--- config.mk ---
export PLATFORM = ihp-sg13g2
export DESIGN_NAME = irq_pending_capture_flat
export DESIGN_NICKNAME = d
export VERILOG_FILES = /design/src/rtl/irq_pending_capture_if.sv /design/src/rtl/irq_pending_capture.sv /design/src/flat_wrapper.sv
export SDC_FILE = /design/constraint.sdc
export NUM_CORES = 1
export LEC_CHECK = 0
export ABC_CLOCK_PERIOD_IN_PS = 1300
export BUFFER_PORTS_ARGS = -buffer_cell sg13g2_buf_1
export CORE_AREA = 20 20 83 86
export DETAILED_ROUTE_END_ITERATION = 6
export DIE_AREA = 0 0 103 106
export PLACE_DENSITY = 0.6
export REMOVE_ABC_BUFFERS = 1
export SLEW_MARGIN = 20
export SYNTH_ARGS = -nofsm -noshare
export SYNTH_HDL_FRONTEND = slang
export SYNTH_SLANG_ARGS = --single-unit
--- constraint.sdc ---
create_clock -name clk -period 1.3 [get_ports clk]
set_input_delay 0.26 -clock clk [delete_from_list [all_inputs] [get_ports clk]]
set_output_delay 0.26 -clock clk [all_outputs]
set_load 0.01 [all_outputs]
--- src/rtl/irq_pending_capture_if.sv ---
// Bus bundle between the request-capture stage and its consumer.
// The consumer (master) drives request levels, mask and acknowledge;
// the capture stage (slave) returns the pending vector and status flags.
interface irq_pending_capture_if #(
    parameter int N     = 4,
    parameter int IDX_W = 2
);
    logic [N-1:0]     irq_in;
    logic [N-1:0]     mask;
    logic [N-1:0]     pend;
    logic             pend_valid;
    logic             ack;
    logic [IDX_W-1:0] ack_idx;
    logic             ack_err;
    logic [N-1:0]     overflow;
    logic             clr_ovf;

    modport master (
        output irq_in, mask, ack, ack_idx, clr_ovf,
        input  pend, pend_valid, ack_err, overflow
    );

    modport slave (
        input  irq_in, mask, ack, ack_idx, clr_ovf,
        output pend, pend_valid, ack_err, overflow
    );
endinterface

--- src/rtl/irq_pending_capture.sv ---
// Request-capture stage feeding a priority encoder: rising edges on the raw
// request lines are latched into a pending register, exposed through a mask,
// and cleared when the consumer acknowledges the encoder's index. Edges that
// land on an already-pending line are recorded in sticky overflow flags.
module irq_pending_capture #(
    parameter int N     = 4,
    parameter int IDX_W = 2
) (
    input  logic                  clk,
    input  logic                  rst_n,
    irq_pending_capture_if.slave  bus
);

    logic [N-1:0] irq_q,  irq_d;
    logic [N-1:0] pend_q, pend_d;
    logic [N-1:0] ovf_q,  ovf_d;
    logic         ack_err_q, ack_err_d;

    logic [N-1:0] rise;
    logic [N-1:0] pend_vis;
    logic [N-1:0] ack_vec;
    logic [N-1:0] ack_ok;

    // Next-state logic: edge detect, ack qualification, pending/overflow update.
    always_comb begin
        // NOTE: every signal gets a default before any conditional write so
        // no path leaves it unassigned, which would infer a latch.
        ack_vec = '0;
        if (bus.ack) begin
            ack_vec[bus.ack_idx] = 1'b1;
        end

        rise     = bus.irq_in & ~irq_q;
        pend_vis = pend_q & ~bus.mask;
        // An ack only counts when its index is both pending and visible.
        ack_ok   = ack_vec & pend_vis;

        // A fresh edge wins over a same-edge ack: it is a new event to service.
        pend_d    = rise | (pend_q & ~ack_ok);
        // Set beats clear so an edge lost on the clearing cycle is still flagged.
        ovf_d     = (bus.clr_ovf ? '0 : ovf_q) | (rise & pend_q & ~ack_ok);
        ack_err_d = bus.ack & ~(|ack_ok);
        irq_d     = bus.irq_in;
    end

    // State registers with synchronous active-low reset.
    always_ff @(posedge clk) begin
        // NOTE: sequential state uses non-blocking assignments so all flops
        // update together from values sampled before the edge.
        if (!rst_n) begin
            // Previous sample starts high so lines already asserted at reset
            // release do not look like fresh edges.
            irq_q     <= '1;
            pend_q    <= '0;
            ovf_q     <= '0;
            ack_err_q <= 1'b0;
        end else begin
            irq_q     <= irq_d;
            pend_q    <= pend_d;
            ovf_q     <= ovf_d;
            ack_err_q <= ack_err_d;
        end
    end

    assign bus.pend       = pend_vis;
    assign bus.pend_valid = |pend_vis;
    assign bus.ack_err    = ack_err_q;
    assign bus.overflow   = ovf_q;

endmodule

--- src/flat_wrapper.sv ---
// flat-port wrapper written by rule: the top's interface ports become plain ports
module irq_pending_capture_flat 
#(
    parameter int N     = 4,
    parameter int IDX_W = 2
)
  (clk, rst_n, bus_irq_in, bus_mask, bus_ack, bus_ack_idx, bus_clr_ovf, bus_pend, bus_pend_valid, bus_ack_err, bus_overflow);
  irq_pending_capture_if #(.N(N), .IDX_W(IDX_W)) bus_i ();
  input  logic clk;
  input  logic rst_n;
  input wire logic [$bits(bus_i.irq_in)-1:0] bus_irq_in;
  input wire logic [$bits(bus_i.mask)-1:0] bus_mask;
  input wire logic [$bits(bus_i.ack)-1:0] bus_ack;
  input wire logic [$bits(bus_i.ack_idx)-1:0] bus_ack_idx;
  input wire logic [$bits(bus_i.clr_ovf)-1:0] bus_clr_ovf;
  output wire logic [$bits(bus_i.pend)-1:0] bus_pend;
  output wire logic [$bits(bus_i.pend_valid)-1:0] bus_pend_valid;
  output wire logic [$bits(bus_i.ack_err)-1:0] bus_ack_err;
  output wire logic [$bits(bus_i.overflow)-1:0] bus_overflow;
  assign bus_i.irq_in = bus_irq_in;
  assign bus_i.mask = bus_mask;
  assign bus_i.ack = bus_ack;
  assign bus_i.ack_idx = bus_ack_idx;
  assign bus_i.clr_ovf = bus_clr_ovf;
  assign bus_pend = bus_i.pend;
  assign bus_pend_valid = bus_i.pend_valid;
  assign bus_ack_err = bus_i.ack_err;
  assign bus_overflow = bus_i.overflow;
  irq_pending_capture #(.N(N), .IDX_W(IDX_W)) u_core (.clk(clk), .rst_n(rst_n), .bus(bus_i));
endmodule
## Word level (Yosys, flattened, before mapping)

Cells that the tools add are included.

| word-level totals | value |
|---|---|
| register bits after elaboration | 13 |
| bits in latches | 0 |
| bits in writable memories | 0 |
| bits in read-only memories | 0 |
| input port bits | 14 |
| output and inout port bits | 10 |
| word-level logic and storage cells | 26 |
| memories kept | 0 |

| cells by class | value |
|---|---|
| add/sub/neg operators | 0 |
| multipliers | 0 |
| div/mod/pow operators | 0 |
| magnitude comparators | 2 |
| equal/unequal tests | 0 |
| shift-type cells | 0 |
| multiplexer cells | 4 |
| bitwise operators | 13 |
| reductions and logical operators | 3 |

Operators by type and width:

| kind | count |
|---|---|
| AND 4 bit | 6 |
| inverter 4 bit | 3 |
| 2-to-1 mux 4 bit | 2 |
| OR 4 bit | 2 |
| OR reduction 4 bit | 2 |
| < comparator 2 x 3 -> 1 bit, second input constant | 1 |
| demux 1 bit (select 2 bit) | 1 |
| >= comparator 2 x 1 -> 1 bit, second input constant | 1 |
| AND 1 bit | 1 |
| logical AND 1 bit | 1 |
| 2-to-1 mux 1 bit | 1 |
| inverter 1 bit | 1 |

## Depth between registers and ports, before layout

| logic depth | value |
|---|---|
| depth in word-level cells | 9 |
| depth in mapped cells | 4 |
| mapped depth without buffers | 3 |

## Least setup slack after synthesis

Ideal clock, no wire load.

| timing | value |
|---|---|
| path type | input-to-output |
| start point | in bus_mask[0] |
| end point | out bus_pend_valid |
| arrival | 573 ps |
| data required time | 1040 ps |
| setup slack | 467 ps |
| cell stages on the path | 2 |
| path buffers | 0 |
| cells stage by stage | nor2b_1 or4_2 |

| on the way | value |
|---|---|
| cells in the longest elaborated chain, start to end | 3 |

Ends and longest elaborated chain:

| item | RTL line | text |
|---|---|---|
| from (decl) | flat_wrapper.sv:12 | `input wire logic [$bits(bus_i.mask)-1:0] bus_mask;` |
| inverter 4 bit | irq_pending_capture.sv:34 | `pend_vis = pend_q & ~bus.mask;` |
| AND 4 bit | irq_pending_capture.sv:34 |  |
| OR reduction 4 bit | irq_pending_capture.sv:66 | `assign bus.pend_valid = \|pend_vis;` |
| to (decl) | flat_wrapper.sv:17 | `output wire logic [$bits(bus_i.pend_valid)-1:0] bus_pend_valid;` |

No other way between the ends.

## Worst setup path after layout

| timing | value |
|---|---|
| start point | reg u_core.pend_q[0] |
| end point | out bus_pend_valid |

| on the way | value |
|---|---|
| cells in the longest elaborated chain, start to end | 2 |

Ends and longest elaborated chain:

| item | RTL line | text |
|---|---|---|
| from (decl) | irq_pending_capture.sv:15 | `logic [N-1:0] pend_q, pend_d;` |
| from (signal assigned) | irq_pending_capture.sv:59 | `pend_q <= pend_d;` |
| AND 4 bit | irq_pending_capture.sv:34 |  |
| OR reduction 4 bit | irq_pending_capture.sv:66 |  |

No other way between the ends.

==> flow_metrics.py <==
metrics = {
    "final_layout": {
        "area_delta_synth_final_pct": 24.2,
        "layout_cell_share_with_drive_strength_beyond_1_pct": 5.94,
        "final_util_pct": 36.7,
        "final.fill_count": 267,
        "final_nets": 116,
        "antenna_cells": 0,
    },
    "power_and_ir_drop": {
        "p_leak_nw": 150,
        "seq_power_share_pct": 74.0,
        "internal-power_uw": 622,
        "switchingPower_uw": 116,
        "power.share.switching_pct": 15.8,
        "ir_worst_vdd_mv": 1.73,
        "clockPowerShare_pct": 17.7,
        "power_density_nw_per_um2": 532,
        "pwr-share-comb_pct": 8.3,
        "fin_total_pwr_uw": 738,
    },
    "routing": {
        "metal3_wl_post_dr_um": 997,
        "drt_first_pass_iters": 4,
        "avgRoutedWirePerCell_um": 20.7,
        "detail-route-antenna-nets": 0,
        "routed-wl-metal4_um": 4,
        "routed_wl_um": 2090,
        "metal2_wire_length_um": 1080,
        "remaining_drc_errors": 0,
        "drt_iter0_drc": 31,
        "drt-vias-per-instance": 4.74,
        "route.vias.total": 479,
    },
    "floorplan": {
        "floorplan.initialDensity_pct": 29.6,
        "floorplan.core_area_um2": 3770,
        "well_tap_count": 0,
        "row_count": 16,
        "io-pin-count": 24,
        "die_y_um": 106,
        "die-area_um2": 10900,
        "die_width_um": 103,
    },
    "timing": {
        "slew-limit-headroom_pct": 93.6,
        "setup_viol": 0,
        "drv_fanout": 0,
        "fmax_mhz": 941,
        "layout_min_cycle_time_ns": 1.06,
        "setup_slack_ns": 0.237,
        "hold_viol": 0,
        "maxSlewViolCount": 0,
        "setup_tns_final_ns": 0,
        "slew_at_the_pin_closest_to_its_max_slew_limit_ns": 0.161,
        "setup_repair_after_global_routing_missed_its_margin": "false",
        "final_clock_skew_ns": 0.00519,
        "final_cycle_utilization_of_the_critical_path_pct": 81.8,
    },
    "placed_design": {
        "minimum_setup_slack_after_placement_ns": 0.318,
        "io_buffer_count": 23,
        "place_congestion": 0.491,
        "place.detailed.hpwl_um": 1790,
    },
    "logic_synthesis": {
        "yosysWarningCount": 1,
        "synth_cell_types": 18,
        "synthDominantAreaCellType": "dfrbpq_1",
        "netlist_area_um2": 1120,
        "postSynthRegisterBits": 13,
        "synth_sequential_area_ratio_pct": 57.1,
        "yosysMostFrequentCell": "dfrbpq_1",
        "mean_area_per_synthesized_cell_um2": 18.0,
        "post-synth-top-area-fraction_pct": 57.1,
        "syn-instance-count": 62,
        "synth_top_flop_cell": "dfrbpq_1",
        "synth.top_cells.by_area": "dfrbpq_1 (57%), nand2b_1 (8.9%), o21ai_1 (8.9%)",
        "ys_top_cells_by_count": "dfrbpq_1 (13), nand2b_1 (11), o21ai_1 (11)",
    },
    "cts": {
        "cts.clk_slew.worst_paths_ns": 0.08,
        "clock_latency_ns": 0.17,
        "cts_htree_levels": 1,
        "tritoncts": "built",
        "post_cts.resized_instances": 0,
        "tritoncts.num_buffers": 3,
        "clock_sink_count": 13,
        "cts_max_path_buffers": 2,
        "post_cts_hold_buffer_count": 0,
        "cts_root_buffer": "buf_2",
        "cts.repair_timing.setup_buffer_count": 0,
    },
    "run_status": {
        "outcome": "finished clean",
    },
    "hold_path": {
        "whs_endpoint": "u_core.irq_q[2]",
        "hold_class": "in2reg",
        "hold-path-cell-count": 2,
        "hold_start": "bus_irq_in[2]",
    },
    "global_routing": {
        "grt_pass1_wl_um": 3250,
        "via_count_of_the_first_global_routing_pass": 538,
        "pin_count_of_the_biggest_net_entering_global_routing": 9,
        "grt-ovfl-total": 0,
        "gr-usage-all-layers_pct": 2.91,
        "antenna_violations_before_repair": 0,
    },
    "critical_path": {
        "worst-endpoint-arrival_ns": 0.80,
        "crit_path_start_kind": "flop",
        "regToRegEndpoint": "u_core.bus.ack_err",
        "worst-path-max-fanout": 3,
        "worstSetupEndpointType": "primary output",
        "crit_type": "reg2out",
        "crit_required_ns": 1.04,
        "setup_slack_reg_to_reg_ns": 0.63,
        "worstReg2RegStart": "u_core.pend_q[3]",
        "reg2regPathDepth": 3,
    },
    "job": {
        "cap_viol_max_count": 0,
    },
}
## how the worst max path moves through the flow
| stage | start | endpoint | slack (ns) | depth (start not counted) |
|---|---|---|---|---|
| after global routing | u_core.pend_q[0] | bus_pend_valid | 0.18 | 3 |
| after CTS | u_core.pend_q[0] | bus_pend_valid | 0.21 | 3 |
| after detailed placement | bus_mask[0] | bus_pend_valid | 0.32 | 4 |
| final | u_core.pend_q[0] | bus_pend_valid | 0.24 | 3 |
| after floorplan | bus_mask[0] | bus_pend_valid | 0.47 | 2 |
| after global placement | bus_mask[0] | bus_pend_valid | 0.32 | 4 |
## layer usage
layer	track usage [%]	share of wire, %	vias to the layer above
Metal1	-	-	282
Metal2	7.31	52	195
Metal3	4.71	48	2
Metal4	0	0.19	0
Metal5	0	0	-
## cells in the final DEF (no fill, tap or decap)
| master | Yosys | final |
|---|---|---|
| buf_1 | 0 | 24 |
| dfrbpq_1 | 13 | 13 |
| tiehi | 1 | 13 |
| nand2b_1 | 11 | 11 |
| o21ai_1 | 11 | 11 |
| nand2_1 | 5 | 5 |
| nor2b_1 | 4 | 4 |
| and2_1 | 3 | 3 |
| or2_1 | 3 | 3 |
| buf_2 | 0 | 3 |
| nor2b_2 | 2 | 2 |
| inv_1 | 1 | 2 |
| or4_2 | 1 | 1 |
| mux2_1 | 1 | 1 |
| nor2_1 | 1 | 1 |
| a21o_1 | 1 | 1 |
| a221oi_1 | 1 | 1 |
| nand3b_1 | 1 | 1 |
| a21oi_1 | 1 | 1 |
## power groups by stage
stage / Clock, mW / Sequential, mW / Combinational (mW)
final: 0.131 / 0.546 / 0.0610
after global routing: 0.152 / 0.545 / 0.0698
after CTS: 0.139 / 0.545 / 0.0618
after detailed placement: 0 / 0.557 / 0.0614
after global placement: 0 / 0.557 / 0.0606
after floorplan: 0 / 0.557 / 0.0345
## flip-flops by register name, indices dropped and copies added, names as in the netlist
name and count:
u_core.bus.overflow 4, u_core.irq_q 4, u_core.bus.ack_err 1, u_core.pend_q 4
## kinds of logic (layout without fill, tap and decap cells)
| group | count (synthesis) | in the layout | share of synthesized area, % |
|---|---|---|---|
| simple gates | 31 | 31 | 25.9 |
| compound gates | 14 | 14 | 12.2 |
| mux | 1 | 1 | 1.63 |
| flops | 13 | 13 | 57.1 |
| buf+inv | 2 | 29 | 2.60 |
| other cells | 1 | 13 | 0.650 |
## per-stage QoR
| stage | hold slack [ns] | cell area, um^2 | std cells |
|---|---|---|---|
| floorplan | 0.287 | 1180 | 73 |
| global placement | 0.273 | 1350 | 97 |
| detailed placement | 0.282 | 1350 | 97 |
| CTS | 0.236 | 1390 | 101 |
| global route | 0.240 | 1390 | 101 |
| finish | 0.247 | 1390 | 101 |
## critical path, cell delays in order, from the launching register on
cell	delay, ns
dfrbpq_1	0.20
nor2b_1	0.09
or4_2	0.25
buf_1	0.10
## layout make-up
cell class | instances | area (um^2) | share of cell area [%]
Clock inverter | 1 | 5.44 | 0.393
Sequential cell | 13 | 637 | 45.9
Tie cell | 13 | 94.3 | 6.81
Timing Repair Buffer | 24 | 174 | 12.6
Clock buffer | 3 | 27.2 | 1.96
Multi-Input combinational cell | 46 | 443 | 31.9
Inverter | 1 | 5.44 | 0.393
Power figures use the tool's default switching activity.
